--- src/rtl/cronometro_pkg.sv ---
// Shared state codes and sizing helpers for the stopwatch control FSM.
package cronometro_pkg;

  localparam int STATE_W = 3;

  typedef enum logic [STATE_W-1:0] {
    S_IDLE  = 3'd0,
    S_RUN   = 3'd1,
    S_PAUSE = 3'd2,
    S_LAP   = 3'd3,
    S_CLEAR = 3'd4,
    S_FULL  = 3'd5
  } state_t;

  localparam int TICK_DIV_DEF = 500000;

  function automatic int presc_width(input int div);
    return (div < 2) ? 1 : $clog2(div);
  endfunction

  localparam int PRESC_W = presc_width(TICK_DIV_DEF);

endpackage

--- src/rtl/cronometro_ctrl_btn_edge.sv ---
// Button synchronizer plus rising-edge detector.
// One single-cycle pulse per press; held buttons do not repeat.
module btn_edge (
  input  logic CLK,
  input  logic RST,
  input  logic BTN,
  output logic PULSE
);

  logic s1;
  logic s2;
  logic s3;

  always_ff @(posedge CLK or posedge RST) begin
    if (RST) begin
      s1 <= 1'b0;
      s2 <= 1'b0;
      s3 <= 1'b0;
    end else begin
      s1 <= BTN;
      s2 <= s1;
      s3 <= s2;
    end
  end

  assign PULSE = s2 & ~s3;

endmodule

--- src/rtl/cronometro_ctrl.sv ---
// Stopwatch control FSM: button sequencing, tick prescaler,
// clear pulse, lap freeze and full-scale saturation.
module cronometro_ctrl
  import cronometro_pkg::*;
#(
  parameter int TICK_DIV   = TICK_DIV_DEF,
  parameter int CLR_CYCLES = 2
) (
  input  logic               CLK,
  input  logic               RST,
  input  logic               BTN_START,
  input  logic               BTN_LAP,
  input  logic               BTN_CLR,
  input  logic               CNT_MAX,
  output logic               CNT_EN,
  output logic               CNT_CLR,
  output logic               DISP_FREEZE,
  output logic               RUN_LED,
  output logic [STATE_W-1:0] STATE
);

  localparam int PW = presc_width(TICK_DIV);
  localparam logic [PW-1:0] LAST = PW'(TICK_DIV - 1);
  localparam int CW = $clog2(CLR_CYCLES + 1);
  localparam logic [CW-1:0] CLR_LAST = CW'(CLR_CYCLES - 1);

  state_t        state;
  state_t        nxt;
  logic [PW-1:0] presc;
  logic [CW-1:0] clr_cnt;
  logic          en_q;
  logic          start_p;
  logic          lap_p;
  logic          clr_p;
  logic          counting;
  logic          wrap;

  btn_edge u_start (
    .CLK  (CLK),
    .RST  (RST),
    .BTN  (BTN_START),
    .PULSE(start_p)
  );

  btn_edge u_lap (
    .CLK  (CLK),
    .RST  (RST),
    .BTN  (BTN_LAP),
    .PULSE(lap_p)
  );

  btn_edge u_clr (
    .CLK  (CLK),
    .RST  (RST),
    .BTN  (BTN_CLR),
    .PULSE(clr_p)
  );

  assign counting = (state == S_RUN) || (state == S_LAP);
  assign wrap     = counting && (presc == LAST);

  always_ff @(posedge CLK or posedge RST) begin
    if (RST) state <= S_IDLE;
    else     state <= nxt;
  end

  // Saturation outranks buttons; otherwise CLR > START > LAP.
  always_comb begin
    nxt = state;
    case (state)
      S_IDLE: begin
        if (start_p) nxt = S_RUN;
      end
      S_RUN: begin
        if (wrap && CNT_MAX) nxt = S_FULL;
        else if (start_p)    nxt = S_PAUSE;
        else if (lap_p)      nxt = S_LAP;
      end
      S_LAP: begin
        if (wrap && CNT_MAX) nxt = S_FULL;
        else if (start_p)    nxt = S_PAUSE;
        else if (lap_p)      nxt = S_RUN;
      end
      S_PAUSE: begin
        if (clr_p)        nxt = S_CLEAR;
        else if (start_p) nxt = S_RUN;
      end
      S_FULL: begin
        if (clr_p) nxt = S_CLEAR;
      end
      S_CLEAR: begin
        if (clr_cnt == CLR_LAST) nxt = S_IDLE;
      end
      default: nxt = S_IDLE;
    endcase
  end

  always_comb begin
    CNT_CLR     = 1'b0;
    DISP_FREEZE = 1'b0;
    RUN_LED     = 1'b0;
    unique case (1'b1)
      (state == S_CLEAR): CNT_CLR = 1'b1;
      (state == S_LAP): begin
        DISP_FREEZE = 1'b1;
        RUN_LED     = 1'b1;
      end
      (state == S_RUN): RUN_LED = 1'b1;
      default: ;
    endcase
  end

  assign STATE  = state;
  assign CNT_EN = en_q;

  // Prescaler holds in PAUSE so a partial tick survives the pause.
  always_ff @(posedge CLK or posedge RST) begin
    if (RST) begin
      presc   <= '0;
      clr_cnt <= '0;
      en_q    <= 1'b0;
    end else begin
      en_q <= wrap && !CNT_MAX;
      if (counting)
        presc <= wrap ? '0 : presc + 1'b1;
      else if (state != S_PAUSE)
        presc <= '0;
      clr_cnt <= (state == S_CLEAR) ? clr_cnt + 1'b1 : '0;
    end
  end

endmodule

--- config.mk ---
export PLATFORM = asap7
export DESIGN_NAME = cronometro_ctrl
export DESIGN_NICKNAME = d
export VERILOG_FILES = /design/src/rtl/cronometro_pkg.sv /design/src/rtl/cronometro_ctrl_btn_edge.sv /design/src/rtl/cronometro_ctrl.sv
export SDC_FILE = /design/constraint.sdc
export NUM_CORES = 1
export LEC_CHECK = 0
export BUFFER_PORTS_ARGS = -buffer_cell BUFx4_ASAP7_75t_R
export CORE_ASPECT_RATIO = 0.7
export CORE_UTILIZATION = 60
export CORNER = BC
export CTS_CLUSTER_SIZE = 14
export DETAILED_ROUTE_END_ITERATION = 6
export PLACE_DENSITY_LB_ADDON = 0.15
export SYNTH_ARGS = -nofsm -noshare
export SYNTH_HDL_FRONTEND = slang
export SYNTH_SLANG_ARGS = --single-unit
--- constraint.sdc ---
# times in ps, capacitances in fF
create_clock -name CLK -period 314 [get_ports CLK]
set_input_delay 15.7 -clock CLK [delete_from_list [all_inputs] [get_ports CLK]]
set_output_delay 15.7 -clock CLK [all_outputs]
set_load 0.5 [all_outputs]
--- asap7_excerpts/config.mk ---
# Excerpt of asap7/config.mk
# A value set with ?= is a default, which the design's own settings replace.
export DONT_USE_CELLS          = *x1p*_ASAP7* *xp*_ASAP7*
export DONT_USE_CELLS          += SDF* ICG*
export IO_PLACER_H             ?= M4
export IO_PLACER_V             ?= M5
export PLACE_DENSITY ?= 0.60
export MIN_ROUTING_LAYER       ?= M2
export MIN_CLK_ROUTING_LAYER   ?= M4
export MAX_ROUTING_LAYER       ?= M7
--- asap7_excerpts/tech.lef ---
# Excerpt of asap7/lef/asap7_tech_1x_201209.lef
LAYER M2
  TYPE ROUTING ;
  DIRECTION HORIZONTAL ;
  WIDTH 0.018 ;
  PITCH 0.045 0.036 ;
END M2
LAYER M3
  TYPE ROUTING ;
  DIRECTION VERTICAL ;
  PITCH 0.036 ;
  WIDTH 0.018 ;
END M3
LAYER M4
  TYPE ROUTING ;
  DIRECTION HORIZONTAL ;
  PITCH 0.048 ;
  WIDTH 0.024 ;
END M4
LAYER M5
  TYPE ROUTING ;
  DIRECTION VERTICAL ;
  PITCH 0.048 ;
  WIDTH 0.024 ;
END M5
LAYER M6
  TYPE ROUTING ;
  DIRECTION HORIZONTAL ;
  PITCH 0.064 ;
  WIDTH 0.032 ;
END M6
LAYER M7
  TYPE ROUTING ;
  DIRECTION VERTICAL ;
  PITCH 0.064 ;
  WIDTH 0.032 ;
  TYPE ROUTING ;
  DIRECTION VERTICAL ;
END M7
# Excerpt of asap7/lef/asap7sc7p5t_28_R_1x_220121a.lef
SITE asap7sc7p5t
  CLASS CORE ;
  SIZE 0.054 BY 0.270 ;
END asap7sc7p5t
--- asap7_excerpts/setRC.tcl ---
# Excerpt of asap7/setRC.tcl
# Resistance in kohm and capacitance in fF, per um of wire. Final timing uses extracted values instead.
set_layer_rc -layer M2 -resistance 4.62311E-02 -capacitance 1.84542E-01
set_layer_rc -layer M3 -resistance 3.63251E-02 -capacitance 1.53955E-01
set_layer_rc -layer M4 -resistance 2.03083E-02 -capacitance 1.89434E-01
set_layer_rc -layer M5 -resistance 1.93005E-02 -capacitance 1.71593E-01
set_layer_rc -layer M6 -resistance 1.18619E-02 -capacitance 1.76146E-01
set_layer_rc -layer M7 -resistance 1.25311E-02 -capacitance 1.47030E-01
set_wire_rc -signal -resistance 3.23151E-02 -capacitance 1.73323E-01
set_wire_rc -clock -resistance 5.13971E-02 -capacitance 1.44549E-01
--- asap7_excerpts/cells.lib ---
/* An excerpt, not the whole library; the values are those that the flow read. It holds, for a
   selection of cell families, the type with the most instances after synthesis of run 1. It also
   covers part of the worst setup path after synthesis of run 1. Some of that path's arcs have their
   delay table, in full. All files have the units and conditions of the first. Everything else is
   left out. */
/* asap7/lib/NLDM/asap7sc7p5t_AO_RVT_FF_nldm_211120.lib.gz */
library (asap7sc7p5t_AO_RVT_FF_nldm_211120) {
  delay_model : table_lookup;
  capacitive_load_unit (1,ff);
  leakage_power_unit : "1pW";
  time_unit : "1ps";
  voltage_unit : "1V";
  nom_temperature : 0;
  nom_voltage : 0.77;
  operating_conditions (PVT_0P77V_0C) {
    process : 1;
    temperature : 0;
    voltage : 0.77;
  }
  cell (AO21x1_ASAP7_75t_R) {
    area : 0.08748;
    leakage_power () {
      value : 82.0151;
    }
    pin (Y) {
      direction : output;
      function : "(A1 * A2) + (B)";
    }
    pin (A1) {
      direction : input;
      capacitance : 0.620008;
    }
    pin (A2) {
      direction : input;
      capacitance : 0.634173;
    }
    pin (B) {
      direction : input;
      capacitance : 0.634463;
    }
  }
}
/* asap7/lib/NLDM/asap7sc7p5t_INVBUF_RVT_FF_nldm_220122.lib.gz */
library (asap7sc7p5t_INVBUF_RVT_FF_nldm_211120) {
  lu_table_template (delay_template_7x7_x1) {
    variable_1 : input_net_transition;
    variable_2 : total_output_net_capacitance;
  }
  cell (BUFx6f_ASAP7_75t_R) {
    area : 0.1458;
    pin (Y) {
      direction : output;
      function : "A";
      timing () {
        related_pin : "A";
        timing_sense : positive_unate;
        timing_type : combinational;
        cell_fall (delay_template_7x7_x1) {
          index_1 ("5, 10, 20, 40, 80, 160, 320");
          index_2 ("2.88, 5.76, 11.52, 23.04, 46.08, 92.16, 184.32");
          values ( \
            "11.6621, 13.293, 16.0337, 20.8956, 30.1405, 48.369, 84.7359", \
            "13.3651, 14.9841, 17.745, 22.5971, 31.841, 50.0699, 86.4332", \
            "16.4406, 18.0847, 20.795, 25.6444, 34.9128, 53.1437, 89.5148", \
            "20.8547, 22.59, 25.426, 30.38, 39.6808, 57.9089, 94.2168", \
            "27.0463, 28.9333, 31.9833, 37.1106, 46.4456, 64.7215, 101.006", \
            "35.7222, 37.8226, 41.1084, 46.4533, 55.8543, 74.0139, 110.301", \
            "48.2373, 50.5824, 54.2681, 60.1279, 69.7688, 87.9994, 124.265" \
          );
        }
      }
    }
    pin (A) {
      direction : input;
      capacitance : 1.33316;
    }
  }
  cell (INVx1_ASAP7_75t_R) {
    area : 0.04374;
    leakage_power () {
      value : 32.6162;
    }
    pin (Y) {
      direction : output;
      function : "!A";
    }
    pin (A) {
      direction : input;
      capacitance : 0.683716;
    }
  }
}
/* asap7/lib/NLDM/asap7sc7p5t_OA_RVT_FF_nldm_211120.lib.gz */
library (asap7sc7p5t_OA_RVT_FF_nldm_211120) {
  cell (OAI21x1_ASAP7_75t_R) {
    area : 0.11664;
    leakage_power () {
      value : 91.5746;
    }
    pin (Y) {
      direction : output;
      function : "(!A1 * !A2) + (!B)";
    }
    pin (A1) {
      direction : input;
      capacitance : 1.23921;
    }
    pin (A2) {
      direction : input;
      capacitance : 1.07892;
    }
    pin (B) {
      direction : input;
      capacitance : 1.37889;
    }
  }
}
/* asap7/lib/NLDM/asap7sc7p5t_SIMPLE_RVT_FF_nldm_211120.lib.gz */
library (asap7sc7p5t_SIMPLE_RVT_FF_nldm_250407) {
  lu_table_template (delay_template_7x7) {
    variable_1 : input_net_transition;
    variable_2 : total_output_net_capacitance;
  }
  cell (OR3x1_ASAP7_75t_R) {
    area : 0.08748;
    cell_leakage_power : 72.8067;
    leakage_power () {
      value : 72.8067;
    }
    pin (Y) {
      direction : output;
      function : "(A) + (B) + (C)";
    }
    pin (A) {
      direction : input;
      capacitance : 0.653695;
    }
    pin (B) {
      direction : input;
      capacitance : 0.613187;
    }
    pin (C) {
      direction : input;
      capacitance : 0.646268;
    }
  }
  cell (XOR2x2_ASAP7_75t_R) {
    area : 0.16038;
    pin (Y) {
      direction : output;
      function : "(A * !B) + (!A * B)";
      timing () {
        related_pin : "B";
        timing_sense : non_unate;
        timing_type : combinational;
        cell_rise (delay_template_7x7) {
          index_1 ("5, 10, 20, 40, 80, 160, 320");
          index_2 ("1.44, 2.88, 5.76, 11.52, 23.04, 46.08, 92.16");
          values ( \
            "23.7563, 26.3745, 30.8549, 38.8895, 54.2573, 84.6917, 145.422", \
            "25.3921, 28.0178, 32.4869, 40.5247, 55.8974, 86.3347, 147.082", \
            "28.3523, 30.9757, 35.4471, 43.4804, 58.8523, 89.293, 150.045", \
            "32.7811, 35.3928, 39.8584, 47.8967, 63.2699, 93.7107, 154.458", \
            "39.2371, 41.8523, 46.3264, 54.3679, 69.7531, 100.177, 160.907", \
            "48.7828, 51.403, 55.8866, 63.9474, 79.327, 109.777, 170.522", \
            "63.5591, 66.2051, 70.6985, 78.7952, 94.2042, 124.651, 185.44" \
          );
        }
      }
    }
    pin (A) {
      direction : input;
      capacitance : 0.995826;
    }
    pin (B) {
      direction : input;
      capacitance : 1.08174;
    }
  }
}
/* asap7/lib/NLDM/asap7sc7p5t_SEQ_RVT_FF_nldm_220123.lib */
library (asap7sc7p5t_SEQ_RVT_FF_nldm_220123) {
  lu_table_template (delay_template_7x7) {
    variable_1 : input_net_transition;
    variable_2 : total_output_net_capacitance;
  }
  cell (DFFASRHQNx1_ASAP7_75t_R) {
    area : 0.37908;
    leakage_power () {
      value : 190.671;
    }
    pin (QN) {
      direction : output;
      function : "IQN";
      timing () {
        related_pin : "CLK";
        timing_sense : non_unate;
        timing_type : rising_edge;
        cell_fall (delay_template_7x7) {
          index_1 ("5, 10, 20, 40, 80, 160, 320");
          index_2 ("0.72, 1.44, 2.88, 5.76, 11.52, 23.04, 46.08");
          values ( \
            "36.5224, 40.4407, 46.7566, 56.3899, 71.9257, 99.6584, 153.253", \
            "38.0546, 41.9779, 48.2945, 57.9249, 73.4601, 101.169, 154.744", \
            "40.8568, 44.7739, 51.0991, 60.73, 76.2625, 103.966, 157.508", \
            "45.0069, 48.9207, 55.2367, 64.8754, 80.4174, 108.155, 161.747", \
            "50.5199, 54.4289, 60.7485, 70.3828, 85.9414, 113.695, 167.257", \
            "57.7569, 61.6462, 67.9493, 77.5765, 93.1119, 120.851, 174.49", \
            "66.8251, 70.6945, 76.9778, 86.5942, 102.135, 129.85, 183.41" \
          );
        }
      }
    }
    pin (CLK) {
      direction : input;
      capacitance : 0.503152;
    }
    pin (D) {
      direction : input;
      capacitance : 0.623429;
    }
    pin (RESETN) {
      direction : input;
      capacitance : 0.802909;
    }
    pin (SETN) {
      direction : input;
      capacitance : 1.16446;
    }
    ff (IQN,IQNN) {
      clear : "!SETN";
      clocked_on : "CLK";
      next_state : "!D";
      preset : "!RESETN";
    }
  }
}
* Word level (Yosys, flattened, before mapping)
Index checks and enable logic that the tools add are counted.
Storage, ports and cells: word-level logic and storage cells 60, input bits 6, bits in registers 34
Operators by class: mux-type cells 18, reductions and logical operators 9, add/sub/neg operators 2, eq/ne operators 12, bitwise operators 6
Operator list (number):
- 19-bit two-way mux | 3
- 3-bit two-way mux | 10
- 19-bit by 1-bit adder with 19-bit output (second input constant) | 1
- 19-bit == test (second input constant) | 1
- 3-bit one-hot mux with 6 select lines | 1
- 4-bit by 3-bit != test with 1-bit output (second input constant) | 2
- 3-bit by 2-bit == test with 1-bit output (second input constant) | 2
- 3-bit == test (second input constant) | 2
- 2-bit != test (second input constant) | 2
- 4-bit AND reduction | 1
- 1-bit bitwise AND | 3
- 3-bit by 1-bit == test with 1-bit output (second input constant) | 1
- 1-bit logical AND | 3
- 3-bit zero test | 1
- 1-bit two-way mux | 3
- 3-bit by 2-bit != test with 1-bit output (second input constant) | 1
- 1-bit NOT | 3
- 2-bit by 1-bit adder with 2-bit output (second input constant) | 1
- 2-bit by 1-bit == test with 1-bit output (second input constant) | 1
- 2-bit two-way mux | 1
- 2-bit nonzero test | 1
- 2-bit OR reduction | 1
- 1-bit zero test | 1
- 1-bit logical OR | 1

* Longest topological paths before layout
Gate-level depths: netlist of run 1.
word-level depth 6, gate-level depth with buffers 7, depth with buffers taken out 6

* Hierarchy
Synthesis of run 1 repeated with hierarchy kept, for this count alone.
Unflattened totals: cell total of the unflattened synthesis 205, area, all modules 28.300 µm²
Modules (own cells, without submodules):
- cronometro_ctrl | seq. area each 9.477 µm², area an instance 23.795 µm², instances 1, cells an instance 181
- btn_edge | seq. area each 1.137 µm², area an instance 1.502 µm², instances 3, cells an instance 8

* Worst setup path before layout of run 1
No wires, ideal clock.
path kind flip-flop to flip-flop, start register presc[0], end register presc[15], required time 299.4 ps, arrival 225.5 ps, setup time 14.6 ps, cell stages (with the launch flop) 7, period minus slack after synthesis 240.1 ps, path slack 73.9 ps, path through DFFASRHQNx1 > OR5x2 > OR5x1 > BUFx6f > OR5x1 > XOR2x2 > AND2x2
Between the ends: longest elaborated chain between the ends 4, elaborated cells on any way between the ends 5, classes of those cells add/sub (1); eq/ne (1); mux (2); reduce/logical (1)
Ends and longest elaborated chain:
- start: declaration | line cronometro_ctrl.sv:29 | logic [PW-1:0] presc;
- start signal: assignment | line cronometro_ctrl.sv:125 | presc <= wrap ? '0 : presc + 1'b1;
- branches (longest 2 deep; another with 19-bit by 1-bit adder with 19-bit output)
- 19-bit two-way mux (*) | line cronometro_ctrl.sv:125
- 19-bit two-way mux (*) | line cronometro_ctrl.sv:124 | if (counting)
Mark *: on every way between the ends. A chain may end at the register's enable or synchronous reset.

* Worst setup path after layout of run 1
Ends and elaborated chain as after synthesis.

* The excerpt's cells in the synthesized netlist of run 1
Instances and area:
- DFFASRHQNx1 | number 34, total area 12.889 µm²
- INVx1 | number 26, total area 1.137 µm²
- OAI21x1 | number 13, total area 1.516 µm²
- OR3x1 | number 10, total area 0.875 µm²
- AO21x1 | number 9, total area 0.787 µm²
- XOR2x2 | number 4, total area 0.642 µm²
- BUFx6f | number 1, total area 0.146 µm²
- other types (26) | number 80, total area 8.427 µm²
- all cells | number 177, total area 26.419 µm²

* Worst setup path after synthesis of run 1, arc by arc
No wires, ideal clock.
Start of the path: path kind flip-flop to flip-flop, clock arrival at the launching flip-flop 0.0 ps
Arc by arc:
- DFFASRHQNx1 | arc CLK to QN, edge in and out rise to fall, input transition 0.0 ps, load 5.00 fF, arc delay 52.3 ps, arrival at the output 52.3 ps
- OR5x2 | arc A to Y, edge in and out fall to fall, input transition 36.9 ps, load 4.63 fF, arc delay 47.2 ps, arrival at the output 99.5 ps
- OR5x1 | arc E to Y, edge in and out fall to fall, input transition 22.7 ps, load 1.33 fF, arc delay 36.8 ps, arrival at the output 136.3 ps
- BUFx6f | arc A to Y, edge in and out fall to fall, input transition 15.0 ps, load 6.50 fF, arc delay 16.9 ps, arrival at the output 153.2 ps
- OR5x1 | arc E to Y, edge in and out fall to fall, input transition 9.1 ps, load 1.08 fF, arc delay 33.8 ps, arrival at the output 187.0 ps
- XOR2x2 | arc B to Y, edge in and out fall to rise, input transition 13.6 ps, load 0.58 fF, arc delay 24.9 ps, arrival at the output 211.9 ps
- AND2x2 | arc B to Y, edge in and out rise to rise, input transition 6.7 ps, load 0.62 fF, arc delay 13.6 ps, arrival at the output 225.5 ps
End of the path: arrival 225.5 ps, required time 299.4 ps, path slack 73.9 ps

==> summary.md, run 1 <==
| Metric | Value |
|---|---|
| Result of the run | `completed` |
| Worst path slowest cell | `DFFASRHQNx1` |
| CTS tree | `built` |
| Leakage | `roughly 15 nW` |
| Min Tclk post-route | `between 200 and 300 ps` |
| Hold Violations, Final | `0` |
| Drt total wl | `429 µm` |
| TritonRoute pass-1 iters | `2` |
| M2 Use GR | `between 15 and 20%` |
| CP endpoint kind | `flip-flop` |
| Relative max-transition margin | `36.9%` |
| Vias | `between 1500 and 2000` |
| Final Cycle Share | `between 80% and 90%` |
| Setup violations, final | `0` |
| Synthesis Warnings | `1` |
| Critical Path RT | `around 340 ps` |
| Row Count | `20` |
| Startpoint types | `flip-flop` |
| Vias/cell | `roughly 6.8` |
| Initial DRC count | `49` |
| Vias in the first global route | `1616` |
| Setup Skew | `a little under 3 ps` |
| Fmax | `between 3000 and 4000 MHz` |
| Crit path cell chain | `OR5x2 > OR5x1 > OR5x1 > XOR2x2 > AND2x2` |
| CTS clk-pin slew, worst paths | `23 ps` |
| Leading area contributor after synthesis | `DFFASRHQNx1` |
| Placed Area | `29.7 µm²` |
| Die area | `75.0 µm²` |
| Die height | `7.55 µm` |
| Root buffer cell | `BUFx2` |
| Worst EP arrival | `around 280 ps` |
| M4 GRT Util | `between 2 and 3%` |
| Crit path max fanout | `10` |
| Yosys top cell area share | `48.8%` |
| Share of post-route cells with drive strength above 1 | `about 29%` |
| Complex-gate fraction of the synthesized area | `about 17%` |
| Flops & latches, synth | `34` |
| Bufs and invs on worst path | `0` |
| Synth top area cells | `DFFASRHQNx1 (49%), OAI21x1 (5.7%), INVx1 (4.3%)` |
| Largest net degree at the start of global routing | `35` |
| Fraction of the mapped netlist area in adder cells | `0%` |
| Maxcap violations | `0` |
| Syn_area_per_cell | `~0.15 µm²` |
| PwrDens | `around 16000 nW/µm²` |
| Setup CP Type | `reg2reg` |
| Maximum clock insertion buffer count | `2` |
| Drc violations | `0` |
| Synth unique cells | `33` |
| Port buffer count | `12` |
| Die width | `~9.9 µm` |
| Async SR Flop Fraction | `between 90% and 100%` |
| Mean routed wirelength per cell | `about 1.6 µm` |
| Register area share after synthesis | `between 40% and 50%` |
| Post-route ant nets | `0` |
| Clock Latency Late Sink | `around 38 ps` |
| Num CTS Buffers | `5` |
| Core Area | `42.6 µm²` |
| CTS H-tree lvls | `2` |
| Clk sinks | `34` |
| Most Crowded Layer GR | `M2` |
| Highest ir drop seen on vdd | `between 5 and 6 mV` |
| Io pins | `13` |
| Simple-Gate Fraction of Synth Area | `24.2%` |
| Area grow syn2layout | `17.7%` |
| TNS Setup | `0 ps` |
| # fillers | `about 180` |
| Synth Instances | `177` |
| Crit-path max cell delay | `between 60 and 70 ps` |
| M3 Track Usage GR | `between 10% and 20%` |
| Mapped Area | `approximately 26 µm²` |
| Detailed placement HPWL | `between 300 and 400 µm` |
| Max-slew violation count | `0` |
| RSZ-0062 raised after global routing | `false` |
| Diodes inserted | `0` |
| Family with the most delay on the worst path | `simple AND/OR/NAND/NOR gates` |
| Gr ovfl total | `0` |
| All-layer global routing usage | `under 10%` |
| Slew @ Worst Pin | `a little over 200 ps` |
| Leading cell types in the layout, fill and taps excluded | `DFFASRHQNx1 (34), TIEHIx1 (34), INVx1 (26)` |
| Starting Density | `~62%` |
| Most used DFF post-synth | `DFFASRHQNx1` |
| Cell area after layout | `between 30 and 40 µm²` |
| Routability congestion estimate | `0.538` |
| Hold/Removal Path Class | `in2reg` |
| First-pass GRT wire length | `740 µm` |
| Xor/xnor share of the synthesized area | `between 3 and 4%` |
| CTS resizes | `0` |
| Most frequent CP cell | `OR5x1` |
| Largest family of logic cells by synthesized area | `simple AND/OR/NAND/NOR gates` |
| Nets | `236` |
synthesized netlist by cell type, drive strengths merged (4+ instances only):
master and n:
DFFASRHQN 34, INV 26, OR3 14, OAI21 13
OR4 10, AO21 9, OA21 9, AND3 8
AND2 7, BUF 7, NAND2 7, OR5 6
OR2 5, NOR2 4, XOR2 4
power breakdown:
group / internal (mW) / leakage, nW / switching, mW / total, mW
Clock: 0.0611 / 0.641 / 0.0539 / 0.115
Combinational: 0.112 / 10.5 / 0.128 / 0.240
Sequential: 0.131 / 3.61 / 0.0257 / 0.157
final timing paths:
check,startpoint,to,slack (ps),cells after the start
worst max register to register,presc[0]$_DFFE_PP0P_,presc[15]$_DFFE_PP0P_,56,5
worst max-delay path,presc[0]$_DFFE_PP0P_,presc[15]$_DFFE_PP0P_,56,5
worst min register to register,u_lap.s1$_DFF_PP0_,u_lap.s2$_DFF_PP0_,31,1
worst min-delay path,BTN_START,u_start.s1$_DFF_PP0_,4,3
min in group asynchronous,RST,u_start.s1$_DFF_PP0_,33,2
max in group asynchronous,RST,presc[15]$_DFFE_PP0P_,250,2
area by class of cell:
class | count | area (µm²) | share of cell area, %
Timing Repair Buffer | 20 | 1.82 | 5.86
Inverter | 26 | 1.14 | 3.66
Tie cell | 34 | 1.49 | 4.78
Sequential cell | 34 | 12.9 | 41.4
Clock buffer | 8 | 0.846 | 2.72
Tap cell | 40 | 1.17 | 3.75
Multi-Input combinational cell | 109 | 11.8 | 37.8
metrics by stage:
stage	setup WS [ps]	std cells	utilization, %	power (mW)	hold WS, ps
floorplan	73.9	210	-	0.357	5.73
global placement	63.9	256	69.9	0.391	22.0
detailed placement	61.6	256	69.9	0.396	22.0
CTS	58.1	271	73.0	0.511	3.12
global route	53.0	271	73.0	0.529	2.52
finish	56.1	271	73.0	0.512	4.09
per-layer routing:
metal  share of wire, %  wire length (µm)
M7                    0                 0
M6                    0                 0
M5                  2.1                 9
M4                   11                46
M3                   50               215
M2                   37               158
cells by family after synthesis:
family	after synthesis
and+or+nand+nor	64
xor gates and xnor gates	5
other	1
buffers and inverters	33
DFF	34
AOI/OAI and AO/OA	40
state kept, by name (all words and copies together), names as in the netlist:
| register | cells |
|---|---|
| u_clr.s3 | 1 |
| u_lap.s1 | 1 |
| u_lap.s3 | 1 |
| presc | 19 |
| CNT_EN | 1 |
| u_start.s2 | 1 |
| u_start.s3 | 1 |
| u_lap.s2 | 1 |
| u_clr.s1 | 1 |
| u_start.s1 | 1 |
| clr_cnt | 2 |
| u_clr.s2 | 1 |
| STATE | 3 |
timing repair:
action | 4_1_cts | 5_1_grt
hold buffers | 7 | 0
setup buffers | 0 | 0
endpoints found under the setup margin | 0 | 0
hold endpoints to repair | 4 | 0
worst min-delay path, stage by stage:
cell   delay [ps]
BUFx2          10
BUFx4          17
BUFx2          13
(Power assumes the default switching activity.)
==> inputs of run 2 (changes only) <==
clock period = 265 ps   (was 314 ps; I/O delays follow)
==> run 2 against run 1 <==
  * Worst hold slack worse by 2.4 ps
  * Critical path depth is the same
  * Cell area is 2.2% higher
  * Critical path type unchanged
  * Critical endpoint unchanged
  * Core utilization is 1.6 points higher
  * Fmax grew 5.2%
==> summary.md, run 2 (synthesis gave the netlist of run 1 again) <==
| Metric | Value |
|---|---|
| Num CTS Buffers | `5` |
| PwrDens | `just under 20000 nW/µm²` |
| Area occupied by multi-input gates | `approximately 12 µm²` |
| Gr ovfl total | `0` |
| Port buffer count | `12` |
| Non-filler cells, final | `279` |
| Setup Skew | `approximately 2.8 ps` |
| Initial DRC count | `20` |
| Core Area | `42.6 µm²` |
| CP endpoint kind | `flip-flop` |
| # fillers | `between 200 and 250` |
| Post-route ant nets | `0` |
| RSZ-0062 raised after global routing | `false` |
| Row Count | `20` |
| Hold Violations, Final | `0` |
| Vias/cell | `slightly below 7` |
| Largest net degree at the start of global routing | `19` |
| Storage cell area | `~13 µm²` |
| Diodes inserted | `0` |
| CTS resizes | `0` |
| Die area | `75.0 µm²` |
| Die height | `around 7.6 µm` |
| CTS H-tree lvls | `2` |
| Vias in the first global route | `around 1800` |
| Top reg by flops | `presc` |
| Startpoint types | `flip-flop` |
| TNS Setup | `0 ps` |
| Fmax | `4080 MHz` |
| Worst EP arrival | `about 270 ps` |
| Cell area after layout | `31.8 µm²` |
| Die width | `9.93 µm` |
| Critical Path RT | `290 ps` |
| Vias | `1885` |
| Highest ir drop seen on vdd | `~5.6 mV` |
| Hold/Removal Path Class | `in2reg` |
| Postcts setup bufs | `0` |
| Clock Latency Late Sink | `37 ps` |
| Setup CP Type | `reg2reg` |
| Slew @ Worst Pin | `about 110 ps` |
| Starting Density | `between 60% and 70%` |
| Area grow syn2layout | `20.3%` |
| CTS clk-pin slew, worst paths | `about 23 ps` |
| All-layer global routing usage | `around 8.2%` |
| Io pins | `13` |
| Share of post-route cells with drive strength above 1 | `a little under a third` |
| Detailed placement HPWL | `roughly 340 µm` |
| Relative max-transition margin | `between 60% and 70%` |
| Leading cell types in the layout, fill and taps excluded | `DFFASRHQNx1 (34), TIEHIx1 (34), INVx1 (26)` |
| Placed Area | `a little over 30 µm²` |
| Crit path max fanout | `10` |
| Result of the run | `completed` |
| Cell count after placement | `around 260` |
| Mean routed wirelength per cell | `about 1.7 µm` |
| Final Cycle Share | `about 93%` |
| CTS tree | `built` |
| Root buffer cell | `BUFx2` |
| Nets | `about 240` |
| Clk sinks | `34` |
| Max reg flops | `19` |
| Max-slew violation count | `0` |
| TritonRoute pass-1 iters | `2` |
| First-pass GRT wire length | `792 µm` |
| Min Tclk post-route | `between 200 and 250 ps` |
| Maximum clock insertion buffer count | `2` |
| Leakage | `between 15 and 20 nW` |
| Final core occ | `between 70% and 80%` |
| Routability congestion estimate | `0.536` |
| Drt total wl | `approximately 470 µm` |
| Maxcap violations | `0` |
| Setup violations, final | `0` |
| Drc violations | `0` |
run 2: cell count changes in the layout (fill, tap and decap cells not counted):
cell | previous run | this run
BUFx3 | 1 | 7
BUFx2 | 13 | 15
run 2: where the power goes:
part | switching, mW | internal [mW] | leakage, nW
Sequential | 0.0246 | 0.155 | 3.61
Combinational | 0.164 | 0.142 | 11.1
Clock | 0.0636 | 0.0724 | 0.641
run 2: cell type report:
| class | count | share of cell area [%] |
|---|---|---|
| tie | 34 | 4.68 |
| clock buffer | 8 | 2.66 |
| inverter | 26 | 3.58 |
| tap | 40 | 3.67 |
| timing repair buffer | 28 | 7.85 |
| multi-input combinational | 109 | 37.0 |
| sequential | 34 | 40.6 |
run 2: layer usage:
layer / routed length [µm] / vias to the layer above / GRT usage [%]
M7: 0 / - / 0
M6: 0 / 0 / 0
M5: 12 / 0 / 2.29
M4: 46 / 21 / 2.99
M3: 247 / 135 / 16.3
M2: 168 / 1032 / 18.5
M1: - / 697 / -
run 2: repair_timing:
action | in CTS | in global routing
endpoints found under the hold margin | 4 | 2
endpoints found under the setup margin | 0 | 0
hold buffers | 7 | 2
run 2: metrics by stage:
step	power (mW)	setup WS, ps	hold WS, ps
after floorplan	0.423	24.9	3.28
after global placement	0.477	31.3	19.5
after detailed placement	0.483	28.3	19.5
after CTS	0.619	22.7	1.12
after global routing	0.641	16.2	0.181
final	0.621	19.8	1.67
run 2: worst max-delay path, cell delays in order, from the launching register on:
cell	delay, ps
DFFASRHQNx1	54
OR5x2	41
OR5x1	56
OR5x1	39
XOR2x2	25
AND2x2	14
run 2: path summary, 6_finish.rpt:
| check | cells after the start | endpoint | slack, ps | from |
|---|---|---|---|---|
| max | 5 | presc[15]$_DFFE_PP0P_ | 20 | presc[2]$_DFFE_PP0P_ |
| min | 3 | u_clr.s1$_DFF_PP0_ | 2 | BTN_CLR |
| max reg2reg | 5 | presc[15]$_DFFE_PP0P_ | 20 | presc[2]$_DFFE_PP0P_ |
| min in group asynchronous | 2 | presc[2]$_DFFE_PP0P_ | 4 | RST |
| min reg2reg | 1 | u_clr.s2$_DFF_PP0_ | 32 | u_clr.s1$_DFF_PP0_ |
| max in group asynchronous | 3 | presc[14]$_DFFE_PP0P_ | 197 | RST |
